This design was run with a modified .lib file in place of the original IHP SG13G2 PDK's. Gate delays, capacitances and power were changed (see the excerpt below), so these are not the results of the original IHP SG13G2. The PDK's .lef, .gds and wire RC files are unchanged.

`src/rtl/seq_fsm_pkg.sv`:
```
// Elaboration-time helpers for serial pattern detectors: state-register width
// and the KMP-style next-state function evaluated over a constant pattern.
package seq_fsm_pkg;

  localparam int MAX_N = 16;

  function automatic int state_width(input int n);
    return (n > 1) ? $clog2(n) : 1;
  endfunction

  // Longest j < n such that the last j bits of (PATTERN[n-1 -: k], b) equal
  // PATTERN[n-1 -: j]. This covers advancing, mismatch fallback, and the
  // overlapping restart after a full match.
  function automatic int kmp_fallback(input logic [MAX_N-1:0] pattern, input int n,
                                      input int k, input logic b);
    int best;
    int lim;
    int idx;
    logic ok;
    logic sb;
    best = 0;
    lim  = (k + 1 < n) ? k + 1 : n - 1;
    for (int j = 1; j <= MAX_N; j++) begin
      if (j <= lim) begin
        ok = 1'b1;
        for (int t = 0; t < MAX_N; t++) begin
          if (t < j) begin
            idx = k + 1 - j + t;
            if (idx == k) sb = b;
            else          sb = pattern[n-1-idx];
            if (sb != pattern[n-1-t]) ok = 1'b0;
          end
        end
        if (ok) best = j;
      end
    end
    return best;
  endfunction

endpackage

```
`src/rtl/jkff_reg.sv`:
```
// Vector of JK flip-flops sharing one clock and a synchronous active-high reset.
module jkff_reg #(
  parameter int W = 1
) (
  input  logic         CLK,
  input  logic         RESET,
  input  logic [W-1:0] J,
  input  logic [W-1:0] K,
  output logic [W-1:0] Q
);

  always_ff @(posedge CLK) begin
    if (RESET) Q <= '0;
    else       Q <= (J & ~Q) | (~K & Q);
  end

endmodule

```
`src/rtl/seq_detector_jk.sv`:
```
// Parametrised serial pattern detector with a JK-cell state register, a
// registered match pulse and a saturating, clearable match counter.
module seq_detector_jk
  import seq_fsm_pkg::*;
#(
  parameter int             N       = 4,
  parameter logic [N-1:0]   PATTERN = 4'b1101,
  parameter int             OVERLAP = 1,
  parameter int             COUNT_W = 8
) (
  input  logic                        CLK,
  input  logic                        RESET,
  input  logic                        EN,
  input  logic                        x,
  input  logic                        CLR,
  output logic                        F,
  output logic [state_width(N)-1:0]   S,
  output logic [COUNT_W-1:0]          COUNT
);

  localparam int                 SW      = state_width(N);
  localparam int                 NS      = 2 ** SW;
  localparam logic [SW-1:0]      LAST    = SW'(N - 1);
  localparam logic [COUNT_W-1:0] CNT_MAX = '1;

  // Next-state table fixed at elaboration; unreachable codes fall back to 0.
  logic [SW-1:0] fb_tbl [NS][2];

  generate
    for (genvar st = 0; st < NS; st++) begin : g_st
      for (genvar bv = 0; bv < 2; bv++) begin : g_bit
        if (st < N) begin : g_live
          assign fb_tbl[st][bv] = SW'(kmp_fallback(MAX_N'(PATTERN), N, st, 1'(bv)));
        end else begin : g_dead
          assign fb_tbl[st][bv] = '0;
        end
      end
    end
  endgenerate

  logic [SW-1:0] s_q;
  logic [SW-1:0] s_nxt;
  logic [SW-1:0] jset;
  logic [SW-1:0] kclr;
  logic          match;

  always_comb begin
    match = 1'b0;
    s_nxt = s_q;
    if (EN) begin
      match = (s_q == LAST) && (x == PATTERN[0]);
      if (match && OVERLAP == 0) s_nxt = '0;
      else                       s_nxt = fb_tbl[s_q][x];
    end
  end

  assign jset = s_nxt & ~s_q;
  assign kclr = ~s_nxt & s_q;

  jkff_reg #(.W(SW)) u_state (
    .CLK   (CLK),
    .RESET (RESET),
    .J     (jset),
    .K     (kclr),
    .Q     (s_q)
  );

  assign S = s_q;

  // CLR wins over a coincident match; the pulse on F is unaffected by it.
  always_ff @(posedge CLK) begin
    if (RESET) begin
      F     <= 1'b0;
      COUNT <= '0;
    end else begin
      F <= match;
      if (CLR)                             COUNT <= '0;
      else if (match && COUNT != CNT_MAX)  COUNT <= COUNT + 1'b1;
    end
  end

endmodule

```
`config.mk`:
```
export PLATFORM = ihp-sg13g2
export DESIGN_NAME = seq_detector_jk
export DESIGN_NICKNAME = d
export VERILOG_FILES = /design/src/rtl/seq_fsm_pkg.sv /design/src/rtl/jkff_reg.sv /design/src/rtl/seq_detector_jk.sv
export SDC_FILE = /design/constraint.sdc
export NUM_CORES = 1
export LEC_CHECK = 0
export BUFFER_PORTS_ARGS = -buffer_cell sg13g2_buf_2
export CORE_AREA = 20 20 83 86
export CTS_CLUSTER_DIAMETER = 120
export CTS_CLUSTER_SIZE = 7
export DETAILED_ROUTE_END_ITERATION = 16
export DIE_AREA = 0 0 103 106
export LIB_FILES = /design/modified/sg13g2_stdcell_typ_1p20V_25C.lib
export SLEW_MARGIN = 20
export SYNTH_ARGS = -nofsm -noshare
export SYNTH_HDL_FRONTEND = slang
export SYNTH_SLANG_ARGS = --single-unit
```
`constraint.sdc`:
```
create_clock -name CLK -period 0.95 [get_ports CLK]
set_clock_uncertainty 0.05 [all_clocks]
set_input_delay 0.19 -clock CLK [delete_from_list [all_inputs] [get_ports CLK]]
set_output_delay 0.19 -clock CLK [all_outputs]
set_load 0.02 [all_outputs]
```
`ihp-sg13g2_excerpts/config.mk`:
```
# Excerpt of ihp-sg13g2/config.mk
# The design's config.mk overrides what is set with ?=.
export DONT_USE_CELLS += \
sg13g2_lgcp_1 \
sg13g2_sighold \
sg13g2_slgcp_1 \
sg13g2_dfrbp_2
export IO_PLACER_V ?= Metal2
export IO_PLACER_H ?= Metal3
export CORE_MARGIN ?= 17.5
export PLACE_DENSITY ?= 0.65
export MIN_ROUTING_LAYER    ?= Metal2
export MAX_ROUTING_LAYER    ?= Metal5
```
`ihp-sg13g2_excerpts/tech.lef`:
```
# Excerpt of ihp-sg13g2/lef/sg13g2_tech.lef
LAYER Metal2
  TYPE ROUTING ;
  DIRECTION VERTICAL ;
  PITCH 0.48 ;
  WIDTH 0.20 ;
END Metal2
LAYER Metal3
  TYPE ROUTING ;
  DIRECTION HORIZONTAL ;
  PITCH 0.42 ;
  WIDTH 0.20 ;
END Metal3
LAYER Metal4
  TYPE ROUTING ;
  DIRECTION VERTICAL ;
  PITCH 0.48 ;
  WIDTH 0.20 ;
END Metal4
LAYER Metal5
  TYPE ROUTING ;
  DIRECTION HORIZONTAL ;
  PITCH 0.42 ;
  WIDTH 0.20 ;
END Metal5
# Excerpt of ihp-sg13g2/lef/sg13g2_stdcell.lef
SITE CoreSite
  CLASS CORE ;
  SIZE 0.48 BY 3.78 ;
END CoreSite
```
`ihp-sg13g2_excerpts/setRC.tcl`:
```
# Excerpt of ihp-sg13g2/setRC.tcl
# Resistance in kohm and capacitance in pF, per um of wire. Final timing uses extracted values instead.
set_layer_rc -layer Metal2 -resistance 2.53519E-03 -capacitance 1.69121E-04
set_layer_rc -layer Metal3 -resistance 1.54329E-03 -capacitance 1.82832E-04
set_layer_rc -layer Metal4 -resistance 6.31424E-04 -capacitance 1.66454E-04
set_layer_rc -layer Metal5 -resistance 6.84051E-04 -capacitance 8.57431E-05
set_wire_rc -signal -resistance 2.07259E-03 -capacitance 1.73072E-04
set_wire_rc -clock -resistance 2.48603E-03 -capacitance 1.44812E-04
```
`ihp-sg13g2_excerpts/modified/cells.lib`:
```
/* Modified .lib (not the original IHP SG13G2 values) */
/* Excerpt of the modified library that the flow read. It holds, for a selection of cell families,
   the type with the most instances after synthesis of the first run. It also covers part of the
   worst setup path after layout of the first run. Some of that path's arcs have their delay table,
   with only the index points near the path's slews and loads. Of an arc's conditions, only those
   that set its delay on the path are kept. The other tables are samples, cut to their first index
   points. Everything else is left out. */
/* /design/modified/sg13g2_stdcell_typ_1p20V_25C.lib (modified) */
library (sg13g2_stdcell_typ_1p20V_25C) {
  delay_model : table_lookup;
  capacitive_load_unit (1,pf);
  leakage_power_unit : "1pW";
  time_unit : "1ns";
  voltage_unit : "1V";
  nom_voltage : 1.2;
  power_lut_template (POWER_7x7ds1) {
    variable_1 : input_transition_time;
    variable_2 : total_output_net_capacitance;
  }
  lu_table_template (TIMING_DELAY_7x7ds1) {
    variable_1 : input_net_transition;
    variable_2 : total_output_net_capacitance;
  }
  power_lut_template (passive_POWER_7x1ds1) {
    variable_1 : input_transition_time;
  }
  cell (sg13g2_a21oi_1) {
    area : 9.072;
    cell_leakage_power : 177.439;
    pin (Y) {
      direction : "output";
      function : "!((A1*A2)+B1)";
      max_capacitance : 0.3;
      timing () {
        related_pin : "A1";
        timing_sense : negative_unate;
        timing_type : combinational;
        cell_rise (TIMING_DELAY_7x7ds1) {
          index_1 ("0.0186, 0.0966, 0.174");
          index_2 ("0.001, 0.0234, 0.039");
          values ( \
            "0.0342444, 0.130453, 0.196177", \
            "0.0530329, 0.154148, 0.220182", \
            "0.0633177, 0.17407, 0.240944" \
          );
        }
      }
      internal_power () {
        related_pin : "B1";
        rise_power (POWER_7x7ds1) {
          index_1 ("0.0186, 0.0966, 0.174");
          index_2 ("0.001, 0.0234");
          values ( \
            "0.00134492, 0.00161325", \
            "0.00130927, 0.00146401", \
            "0.00140162, 0.0014181" \
          );
        }
      }
    }
    pin (A1) {
      direction : "input";
      capacitance : 0.00229058;
    }
    pin (A2) {
      direction : "input";
      capacitance : 0.00231761;
    }
    pin (B1) {
      direction : "input";
      capacitance : 0.0021875;
    }
  }
  cell (sg13g2_and2_1) {
    area : 9.072;
    cell_leakage_power : 331.64;
    pin (X) {
      direction : "output";
      function : "(A*B)";
      max_capacitance : 0.3;
      timing () {
        related_pin : "B";
        timing_sense : positive_unate;
        timing_type : combinational;
        cell_fall (TIMING_DELAY_7x7ds1) {
          index_1 ("0.0186, 0.0966");
          index_2 ("0.001, 0.0234, 0.039");
          values ( \
            "0.058987, 0.113246, 0.146897", \
            "0.0934713, 0.148816, 0.182605" \
          );
        }
      }
    }
    pin (A) {
      direction : "input";
      capacitance : 0.0021866;
    }
    pin (B) {
      direction : "input";
      capacitance : 0.00218106;
    }
  }
  cell (sg13g2_buf_2) {
    area : 9.072;
    pin (X) {
      direction : "output";
      function : "A";
      max_capacitance : 0.6;
      timing () {
        related_pin : "A";
        timing_sense : positive_unate;
        timing_type : combinational;
        cell_fall (TIMING_DELAY_7x7ds1) {
          index_1 ("0.0186, 0.0966, 0.174");
          index_2 ("0.001, 0.0468");
          values ( \
            "0.0708153, 0.142179", \
            "0.112901, 0.185773", \
            "0.140571, 0.215652" \
          );
        }
      }
    }
    pin (A) {
      direction : "input";
      capacitance : 0.00227876;
    }
  }
  cell (sg13g2_buf_4) {
    area : 14.5152;
    cell_leakage_power : 475.669;
    pin (X) {
      direction : "output";
      function : "A";
      max_capacitance : 1.2;
    }
    pin (A) {
      direction : "input";
      capacitance : 0.00322087;
    }
  }
  cell (sg13g2_dfrbpq_1) {
    area : 48.9888;
    cell_leakage_power : 893.403;
    pin (Q) {
      direction : "output";
      function : "IQ";
      max_capacitance : 0.3;
      timing () {
        related_pin : "CLK";
        timing_sense : non_unate;
        timing_type : rising_edge;
        cell_rise (TIMING_DELAY_7x7ds1) {
          index_1 ("0.0186, 0.0966, 0.174");
          index_2 ("0.001, 0.0234, 0.039");
          values ( \
            "0.128176, 0.181676, 0.217195", \
            "0.158984, 0.212956, 0.24857", \
            "0.180033, 0.233905, 0.26951" \
          );
        }
      }
    }
    pin (CLK) {
      direction : "input";
      capacitance : 0.00229883;
      internal_power () {
        rise_power (passive_POWER_7x1ds1) {
          index_1 ("0.0186, 0.0966");
          values ( \
            "0.00773276, 0.00746235" \
          );
        }
      }
    }
    pin (D) {
      direction : "input";
      capacitance : 0.00117828;
    }
    pin (RESET_B) {
      direction : "input";
      capacitance : 0.00422193;
    }
    ff (IQ,IQN) {
      clear : "RESET_B'";
      clocked_on : "CLK";
      next_state : "D";
    }
  }
  cell (sg13g2_inv_1) {
    area : 5.4432;
    cell_leakage_power : 146.167;
    pin (Y) {
      direction : "output";
      function : "!(A)";
      max_capacitance : 0.3;
      timing () {
        related_pin : "A";
        timing_sense : negative_unate;
        timing_type : combinational;
        cell_rise (TIMING_DELAY_7x7ds1) {
          index_1 ("0.0186, 0.0966");
          index_2 ("0.001, 0.0234");
          values ( \
            "0.0158348, 0.0653706", \
            "0.0306717, 0.0980818" \
          );
        }
      }
    }
    pin (A) {
      direction : "input";
      capacitance : 0.00306817;
    }
  }
  cell (sg13g2_mux2_1) {
    area : 18.144;
    cell_leakage_power : 408.923;
    pin (X) {
      direction : "output";
      function : "(!S*A0)+(S*A1)";
      max_capacitance : 0.3;
      timing () {
        related_pin : "S";
        timing_sense : negative_unate;
        timing_type : combinational;
        when : "(A0 * !A1)";
        cell_fall (TIMING_DELAY_7x7ds1) {
          index_1 ("0.0966, 0.174");
          index_2 ("0.001, 0.0234");
          values ( \
            "0.185751, 0.257037", \
            "0.208727, 0.279885" \
          );
        }
      }
    }
    pin (A0) {
      direction : "input";
      capacitance : 0.00300299;
    }
    pin (A1) {
      direction : "input";
      capacitance : 0.00311538;
    }
    pin (S) {
      direction : "input";
      capacitance : 0.00545433;
    }
  }
  cell (sg13g2_nand2_1) {
    area : 7.2576;
    cell_leakage_power : 128.368;
    pin (Y) {
      direction : "output";
      function : "!(A*B)";
      max_capacitance : 0.3;
    }
    pin (A) {
      direction : "input";
      capacitance : 0.00274163;
    }
    pin (B) {
      direction : "input";
      capacitance : 0.00282921;
    }
  }
  cell (sg13g2_nand4_1) {
    area : 10.8864;
    pin (Y) {
      direction : "output";
      function : "!(A*B*C*D)";
      max_capacitance : 0.3;
      timing () {
        related_pin : "B";
        timing_sense : negative_unate;
        timing_type : combinational;
        cell_fall (TIMING_DELAY_7x7ds1) {
          index_1 ("0.0186, 0.0966, 0.174");
          index_2 ("0.001, 0.0234");
          values ( \
            "0.098288, 0.343893", \
            "0.134004, 0.38809", \
            "0.15944, 0.430001" \
          );
        }
      }
    }
    pin (A) {
      direction : "input";
      capacitance : 0.00272748;
    }
    pin (B) {
      direction : "input";
      capacitance : 0.00285982;
    }
    pin (C) {
      direction : "input";
      capacitance : 0.00287762;
    }
    pin (D) {
      direction : "input";
      capacitance : 0.00284937;
    }
  }
  cell (sg13g2_nor3_1) {
    area : 9.072;
    cell_leakage_power : 251.973;
    pin (Y) {
      direction : "output";
      function : "!(A+B+C)";
      max_capacitance : 0.3;
      internal_power () {
        related_pin : "C";
        rise_power (POWER_7x7ds1) {
          index_1 ("0.0186, 0.0966, 0.174");
          index_2 ("0.001, 0.0234");
          values ( \
            "0.00253716, 0.00281625", \
            "0.00242186, 0.00263301", \
            "0.00252245, 0.00258538" \
          );
        }
      }
    }
    pin (A) {
      direction : "input";
      capacitance : 0.00325186;
    }
    pin (B) {
      direction : "input";
      capacitance : 0.00326404;
    }
    pin (C) {
      direction : "input";
      capacitance : 0.00313066;
    }
  }
  cell (sg13g2_nor4_2) {
    area : 21.7728;
    pin (Y) {
      direction : "output";
      function : "!(A+B+C+D)";
      max_capacitance : 0.6;
      timing () {
        related_pin : "B";
        timing_sense : negative_unate;
        timing_type : combinational;
        cell_rise (TIMING_DELAY_7x7ds1) {
          index_1 ("0.0186, 0.0966");
          index_2 ("0.001, 0.0468");
          values ( \
            "0.0808655, 0.289719", \
            "0.100147, 0.31001" \
          );
        }
      }
    }
    pin (A) {
      direction : "input";
      capacitance : 0.00621959;
    }
    pin (B) {
      direction : "input";
      capacitance : 0.00617453;
    }
    pin (C) {
      direction : "input";
      capacitance : 0.00612582;
    }
    pin (D) {
      direction : "input";
      capacitance : 0.00597669;
    }
  }
  cell (sg13g2_o21ai_1) {
    area : 9.072;
    cell_leakage_power : 168.431;
    pin (Y) {
      direction : "output";
      function : "!((A1+A2)*B1)";
      max_capacitance : 0.3;
      timing () {
        related_pin : "A1";
        timing_sense : negative_unate;
        timing_type : combinational;
        cell_rise (TIMING_DELAY_7x7ds1) {
          index_1 ("0.0186, 0.0966");
          index_2 ("0.001, 0.0234, 0.039");
          values ( \
            "0.0888992, 0.297424, 0.440209", \
            "0.126813, 0.340523, 0.483684" \
          );
        }
      }
    }
    pin (A1) {
      direction : "input";
      capacitance : 0.00296696;
    }
    pin (A2) {
      direction : "input";
      capacitance : 0.00293973;
    }
    pin (B1) {
      direction : "input";
      capacitance : 0.00282447;
    }
  }
  cell (sg13g2_or2_2) {
    area : 10.8864;
    cell_leakage_power : 215.192;
    pin (X) {
      direction : "output";
      function : "(A+B)";
      max_capacitance : 0.6;
      timing () {
        related_pin : "A";
        timing_sense : positive_unate;
        timing_type : combinational;
        cell_rise (TIMING_DELAY_7x7ds1) {
          index_1 ("0.0186, 0.0966, 0.174");
          index_2 ("0.001, 0.0468");
          values ( \
            "0.0739009, 0.153388", \
            "0.120015, 0.200355", \
            "0.151517, 0.234236" \
          );
        }
      }
    }
    pin (A) {
      direction : "input";
      capacitance : 0.00250521;
    }
    pin (B) {
      direction : "input";
      capacitance : 0.0023293;
    }
  }
  cell (sg13g2_tiehi) {
    area : 7.2576;
    cell_leakage_power : 130.068;
    pin (L_HI) {
      direction : "output";
      function : "1";
    }
  }
  cell (sg13g2_xor2_1) {
    area : 14.5152;
    cell_leakage_power : 421.383;
    pin (X) {
      direction : "output";
      function : "(A^B)";
      max_capacitance : 0.3;
      timing () {
        related_pin : "A";
        timing_sense : non_unate;
        timing_type : combinational;
        cell_rise (TIMING_DELAY_7x7ds1) {
          index_1 ("0.0186, 0.0966, 0.174");
          index_2 ("0.001, 0.0234, 0.039");
          values ( \
            "0.0587262, 0.190667, 0.281033", \
            "0.0873396, 0.223767, 0.314427", \
            "0.10485, 0.25163, 0.343049" \
          );
        }
      }
    }
    pin (A) {
      direction : "input";
      capacitance : 0.00505584;
    }
    pin (B) {
      direction : "input";
      capacitance : 0.00451934;
    }
  }
}
```
Results with the modified .lib:
== The excerpt's cells in the synthesized netlist of the first run ==
{| class="wikitable"
|+ Instances and area
! cell !! count !! total area (µm²)
|-
| dfrbpq_1 || 11 || 538.9
|-
| a21oi_1 || 10 || 90.7
|-
| nor3_1 || 10 || 90.7
|-
| nand2_1 || 5 || 36.3
|-
| inv_1 || 5 || 27.2
|-
| o21ai_1 || 3 || 27.2
|-
| mux2_1 || 2 || 36.3
|-
| nand4_1 || 2 || 21.8
|-
| and2_1 || 2 || 18.1
|-
| nor4_2 || 1 || 21.8
|-
| buf_4 || 1 || 14.5
|-
| xor2_1 || 1 || 14.5
|-
| or2_2 || 1 || 10.9
|-
| tiehi || 1 || 7.3
|-
| other types (3) || 10 || 78.0
|-
| all cells || 65 || 1034.2
|}

== Cell delays on the worst setup path of the routed design of the first run ==
Loads are pin plus wire capacitance. Wire resistance can move a delay away from a plain table lookup.

* Kind: reg2reg
* Clock arrival at the launching flip-flop: 0.1763 ns

{| class="wikitable"
|+ Arcs
! cell !! timing arc !! transitions !! input wire delay (ns) !! slew at the input (ns) !! load capacitance (pF) !! arc delay (ns)
|-
| dfrbpq_1 || CLK to Q || rise to rise || 0.0000 || 0.0590 || 0.0070 || 0.1585
|-
| nand4_1 || B to Y || rise to fall || 0.0001 || 0.0318 || 0.0040 || 0.1368
|-
| buf_2 || A to X || fall to fall || 0.0000 || 0.1116 || 0.0237 || 0.1544
|-
| nor4_2 || B to Y || fall to rise || 0.0004 || 0.0580 || 0.0070 || 0.1181
|-
| mux2_1 || S to X || rise to fall || 0.0000 || 0.1065 || 0.0028 || 0.1942
|-
| and2_1 || B to X || fall to fall || 0.0000 || 0.0379 || 0.0027 || 0.0717
|}

* Arrival time: 1.0107 ns
* Required time: 0.9922 ns
* Setup slack: -0.0185 ns

Results with the modified .lib:
==> results of run 1 <==
[state kept, by name, indices dropped and copies added (netlist names)]
register   cells
F              1
u_state.Q      2
COUNT          8
[repair_timing]
| item | CTS | global route |
|---|---|---|
| hold buffers | 0 | 0 |
| setup buffers | 1 | 0 |
| cloned | 0 | 0 |
| pin swaps | 1 | 0 |
| endpoints found under the setup margin | 2 | 5 |
| gates resized for setup | 0 | 1 |
[power groups by stage]
| stage | combinational, mW | clock (mW) | sequential, mW |
|---|---|---|---|
| 2_1_floorplan | 0.0119 | 0 | 0.453 |
| 3_3_place_gp | 0.0317 | 0 | 0.449 |
| 3_5_place_dp | 0.0330 | 0 | 0.449 |
| 4_1_cts | 0.0331 | 0.166 | 0.439 |
| 5_1_grt | 0.0385 | 0.180 | 0.438 |
| 6_report | 0.0334 | 0.156 | 0.440 |
[final cells by class]
cell class / count / area [µm²] / area share
Clock buffer: 4 / 36.3 / 0.0266
Inverter: 5 / 27.2 / 0.0200
Multi-Input combinational cell: 47 / 454 / 0.333
Sequential cell: 11 / 541 / 0.397
Tie cell: 11 / 79.8 / 0.0586
Timing Repair Buffer: 27 / 225 / 0.165
[metal layers]
metal | vias up | share of wire | GRT usage
Metal1 | 302 | - | -
Metal2 | 224 | 0.52 | 0.0653
Metal3 | 8 | 0.46 | 0.0441
Metal4 | 0 | 0.013 | 0
Metal5 | - | 0 | 0
[worst max-delay path, stage by stage, from the launching register on]
cell      delay, ns
dfrbpq_1       0.16
nand4_1        0.14
buf_2          0.15
nor4_2         0.12
mux2_1         0.19
and2_1         0.07
[per-stage QoR]
stage                     utilization  hold slack [ns]
final                           0.361            0.100
after global routing            0.361           0.0939
after CTS                       0.359           0.0893
after detailed placement        0.348            0.193
after global placement          0.348            0.183
after floorplan                     -            0.183
[layout by cell type, fill, tap and decap left out]
master	n
tiehi	11
mux2_1	2
a21oi_1	10
buf_1	11
or2_2	1
nor2_1	8
or2_1	1
and2_1	2
nor4_2	1
nor3_1	9
nand4_1	2
inv_1	5
nand2_1	5
dfrbpq_2	1
o21ai_1	3
dfrbpq_1	10
nor4_1	1
buf_2	20
xor2_1	1
nor3_2	1
[final timing paths]
check / from / to / slack [ns] / cells after the start
setup / recovery: u_state.Q[0]$_SDFF_PP0_ / COUNT[5]$_SDFFE_PP0P_ / -0.02 / 5
hold / removal: RESET / u_state.Q[1]$_SDFF_PP0_ / 0.10 / 2
setup reg to reg: u_state.Q[0]$_SDFF_PP0_ / COUNT[5]$_SDFFE_PP0P_ / -0.02 / 5
hold reg to reg: COUNT[7]$_SDFFE_PP0P_ / COUNT[7]$_SDFFE_PP0P_ / 0.20 / 2
[cells by family (layout without fill, tap and decap cells)]
logic type             Yosys count  count (layout)  share of synthesized area
XOR/XNOR                         1               1                     0.0140
AO/OA/AOI/OAI                   13              13                      0.114
AND/OR/NAND/NOR                 31              31                      0.268
multiplexers                     2               2                     0.0351
buffers and inverters            6              36                     0.0404
other                            1              11                    0.00702
flip-flops                      11              11                      0.521
[cells in the mapped netlist]
cell and n:
nor3_1 10, nor4_1 1, nand2_1 5, dfrbpq_1 11, inv_1 5, nand4_1 2, or2_1 1, buf_4 1
nor4_2 1, o21ai_1 3, a21oi_1 10, or2_2 1, nor2_1 8, tiehi 1, mux2_1 2, xor2_1 1
and2_1 2
==> key figures, run 1 <==
Pwr
  • VDD IR-drop max: 2270 µV
  • Pwr dens: 462 nW/µm²
  • P_int: 525 µW
  • Total power: 629 µW
  • Clock share of power: 0.248
  • Net Sw Frac: 0.165
  • Flop pwr share: 0.699
  • Psw: 104 µW
  • Leakage power: 335 nW
  • Comb power frac: 0.053

Route
  • Antenna Violating Nets Remaining: 0
  • Routed via count: 534
  • Vias per cell: 5.09
  • DRC Markers: 0
  • DR pass1 iterations: 4
  • Metal3 routed WL: 873 µm
  • Wire length per cell: 17.9 µm
  • Initial DRC count: 38
  • Metal4 wire len: 25 µm
  • Wl on Metal2: 979 µm
  • Overall routed net length: 1880 µm

STA
  • Max-fanout violation count: 0
  • Hold Fails Final Rpt: 0
  • Setup TNS: -0.0185 ns
  • Max_slew headroom: 0.908
  • RSZ-0062 raised after global routing: yes
  • Worst-Margin Slew: 0.232 ns
  • Count of final setup violators: 1
  • Worst Slack Setup Final: -0.0185 ns
  • Tmin final: 0.968 ns
  • Highest clock rate: 1.03 GHz
  • Pins over their slew limit: 0
  • Final period util: 1.02

Die
  • I/O pin total: 16
  • Tapcells: 0
  • Core Area: 3770 µm²
  • Die width: 103 µm
  • Core Rows: 16
  • Die H: 106 µm
  • Initial core utilization: 0.274
  • Full die area: 10,900 µm²

Synth
  • Seq/Total Area, Yosys: 0.521
  • Area share of the largest cell type after synthesis: 0.521
  • Mapped Area: 1030 µm²
  • Yosys cell types: 17
  • FF+latch count, synth: 11
  • Synth area leader: dfrbpq_1
  • Yosys warnings: 1
  • Mapped Cells: 65
  • Ranking of synthesized cells by area: dfrbpq_1, a21oi_1, nor3_1
  • Mean Syn Cell Area: 15.9 µm²

Setup path
  • CP endpoint kind: register
  • CP Class: reg2reg
  • Startpoint types: register
  • WP data required: 0.99 ns
  • Worst Path Arrival: 1.01 ns
  • CP max FO: 5

Placement
  • Pre-CTS setup slack: -0.167 ns
  • I/O Buffers: 15
  • Gpl congestion: 0.493
  • Inst Count DP: 100
  • Post-DP Area: 1310 µm²
  • Dpl hpwl: 1580 µm

GRT
  • Grt ovf: 0
  • Overall Global Routing Usage: 0.0266
  • Vias in the first global route: 516
  • Initial antenna violation count: 0
  • Global-route wire length before repair: 3060 µm
  • Largest net degree at the start of global routing: 7

Cells and area
  • Fin area: 1360 µm²
  • Layout area overhead: 31.8%
  • Non-Filler Instances: 105
  • Filler cells: 259
  • Layout cell share with drive strength beyond 1: 0.229
  • Antenna diodes: 0
  • Nets: 111

Job
  • Max-cap violations: 0

Clocking
  • CTS buffer count: 3
  • Clock latency at the later pin of the worst-skew pair: 0.18 ns
  • Sink Count: 11
  • H-tree depth: 1
  • CTS tree: built
  • Deepest clock path buffer count: 2
  • Root Driver: buf_2
  • Clock transition at path regs: 0.07 ns

Outcome
  • Violated checks: negative setup slack
  • Outcome: finished, violations left

Hold path
  • HP Class: in2reg
No activity file was read; power rests on OpenSTA's default activity.
==> run 2, diff against run 1 <==
clock period = 0.93 ns   (was 0.95 ns; I/O delays follow)
Results with the modified .lib:
==> run 2 against run 1 <==
The run still ends with negative setup slack unresolved. Non-clock buffer count grew 2. Worst hold slack lost 0.0050 ns. Clock-buffer cell count is the same. Utilization grew 1.5 points. First-iteration DRC count grew 21%. Highest routed layer unchanged. Worst setup slack lost 0.023 ns. Combinational power grew 12%.
==> key figures, run 2 (synthesized netlist as in run 1, its figures left out) <==
Die
  • I/O pin total: 16 (unchanged)
  • Tapcells: 0 (unchanged)
  • Core Rows: 16 (unchanged)
  • Initial core utilization: 0.274 (unchanged)
  • Core Area: 3770 µm² (unchanged)
  • Die width: 103 µm (unchanged)
  • Full die area: 10,900 µm² (unchanged)
  • Die H: 106 µm (unchanged)

Clocking
  • CTS tree: built (unchanged)
  • CTS buffer count: 3 (unchanged)
  • Deepest clock path buffer count: 2 (unchanged)
  • Root Driver: buf_2 (unchanged)
  • Clock latency at the later pin of the worst-skew pair: 0.19 ns (was 0.18 ns)
  • Clock transition at path regs: 0.07 ns (about the same)
  • H-tree depth: 1 (unchanged)
  • Sink Count: 11 (unchanged)

GRT
  • Overall Global Routing Usage: 0.0282 (was 0.0266)
  • Grt ovf: 0 (unchanged)
  • Vias in the first global route: 583 (was 516)
  • Global-route wire length before repair: 3220 µm (was 3060 µm)
  • Largest net degree at the start of global routing: 7 (unchanged)
  • Initial antenna violation count: 0 (unchanged)

Route
  • Vias per cell: 5.24 (was 5.09)
  • Wire length per cell: 20.1 µm (was 17.9 µm)
  • Overall routed net length: 2150 µm (was 1880 µm)
  • Routed via count: 561 (was 534)
  • Initial DRC count: 46 (was 38)
  • DR pass1 iterations: 4 (unchanged)
  • DRC Markers: 0 (unchanged)
  • Antenna Violating Nets Remaining: 0 (unchanged)

Cells and area
  • Commonest non-fill, non-tap cell in the layout: buf_2 (unchanged)
  • Biggest register: COUNT (unchanged)
  • Most frequent cells in the layout: buf_2, buf_1, tiehi, dfrbpq_1 (was buf_2, tiehi, buf_1, dfrbpq_1, a21oi_1)
  • Filler cells: 251 (was 259)
  • Non-Filler Instances: 107 (was 105)
  • Layout cell share with drive strength beyond 1: 0.262 (was 0.229)
  • Layout area overhead: 37.4% (was 31.8%)
  • Antenna diodes: 0 (unchanged)
  • Nets: 113 (was 111)
  • Largest registers: COUNT (8), u_state.Q (2), F (1) (unchanged)
  • Largest register FFs: 8 (unchanged)
  • Fin area: 1420 µm² (was 1360 µm²)

Setup path
  • CP Class: reg2reg (unchanged)
  • WP data required: 0.97 ns (was 0.99 ns)
  • Startpoint types: register (unchanged)
  • Worst Path Arrival: 1.01 ns (about the same)
  • CP endpoint kind: register (unchanged)
  • CP max FO: 5 (unchanged)

STA
  • Count of final setup violators: 4 (was 1)
  • Max_slew headroom: 0.935 (was 0.908)
  • Tmin final: 0.972 ns (was 0.968 ns)
  • Pins over their slew limit: 0 (unchanged)
  • Worst-Margin Slew: 0.164 ns (was 0.232 ns)
  • Highest clock rate: 1.03 GHz (about the same)
  • Max-fanout violation count: 0 (unchanged)
  • RSZ-0062 raised after global routing: yes (unchanged)
  • Worst Slack Setup Final: -0.0418 ns (was -0.0185 ns)
  • Final period util: 1.04 (was 1.02)
  • Hold Fails Final Rpt: 0 (unchanged)

Outcome
  • Violated checks: negative setup slack (unchanged)
  • Outcome: finished, violations left (unchanged)

Placement
  • I/O Buffers: 15 (unchanged)
  • Gpl congestion: 0.493 (about the same)
  • Inst Count DP: 101 (was 100)
  • Dpl hpwl: 1650 µm (was 1580 µm)
  • Post-DP Area: 1320 µm² (was 1310 µm²)

Pwr
  • VDD IR-drop max: 2720 µV (was 2270 µV)
  • Leakage power: 328 nW (was 335 nW)
  • Pwr dens: 458 nW/µm² (was 462 nW/µm²)

Hold path
  • HP Class: in2reg (unchanged)

Job
  • Max-cap violations: 0 (unchanged)
run 2: changes by cell type in the layout (fill, tap and decap cells not counted), sizes merged:
cell / delta
buf: +2
run 2: worst max-delay path: stages (launching register included):
cell and delay (ns):
dfrbpq_2 0.17, nand4_1 0.13, buf_2 0.15, buf_1 0.11, buf_8 0.10, nor3_2 0.07, nor2_1 0.04, nor3_1 0.06
run 2: timing repair:
action,4_1_cts,5_1_grt
setup endpoints to repair,4,7
gates resized for setup,0,7
pin swaps,1,3
hold buffers,0,0
setup buffers,1,1
run 2: area by class of cell:
type | instances | area [µm²] | area share
clock buffer | 4 | 36.3 | 0.0255
tie | 11 | 79.8 | 0.0562
timing repair buffer | 29 | 270 | 0.190
multi-input combinational | 47 | 466 | 0.328
sequential | 11 | 541 | 0.381
inverter | 5 | 27.2 | 0.0192
run 2: final timing paths:
check / from / to / slack [ns] / depth (start not counted)
hold reg to reg: COUNT[7]$_SDFFE_PP0P_ / COUNT[7]$_SDFFE_PP0P_ / 0.21 / 2
setup reg to reg: u_state.Q[1]$_SDFF_PP0_ / COUNT[6]$_SDFFE_PP0P_ / -0.04 / 7
hold / removal: RESET / u_state.Q[1]$_SDFF_PP0_ / 0.1 / 2
setup / recovery: u_state.Q[1]$_SDFF_PP0_ / COUNT[6]$_SDFFE_PP0P_ / -0.04 / 7
run 2: metal layers:
layer / up-vias / global-route usage / wire, µm
Metal5: - / 0 / 0
Metal4: 0 / 0 / 31
Metal3: 8 / 0.0490 / 936
Metal2: 248 / 0.0662 / 1180
Metal1: 305 / - / -
run 2: through the flow:
stage | utilization | total power [mW] | setup slack (ns) | hold WS, ns | TNS, ns
6_report | 0.376 | 0.651 | -0.0418 | 0.0952 | -0.138
5_1_grt | 0.376 | 0.680 | -0.119 | 0.0914 | -0.472
4_1_cts | 0.361 | 0.658 | -0.0398 | 0.0844 | -0.0779
3_5_place_dp | 0.350 | 0.493 | -0.156 | 0.192 | -0.723
3_3_place_gp | 0.350 | 0.491 | -0.127 | 0.182 | -0.557
2_1_floorplan | - | 0.475 | -0.0442 | 0.179 | -0.0759
run 2: where the power goes:
part | internal (mW) | switching [mW] | total [mW]
clock | 0.0768 | 0.0877 | 0.165
sequential | 0.448 | 0.00122 | 0.449
combinational | 0.0137 | 0.0238 | 0.0375
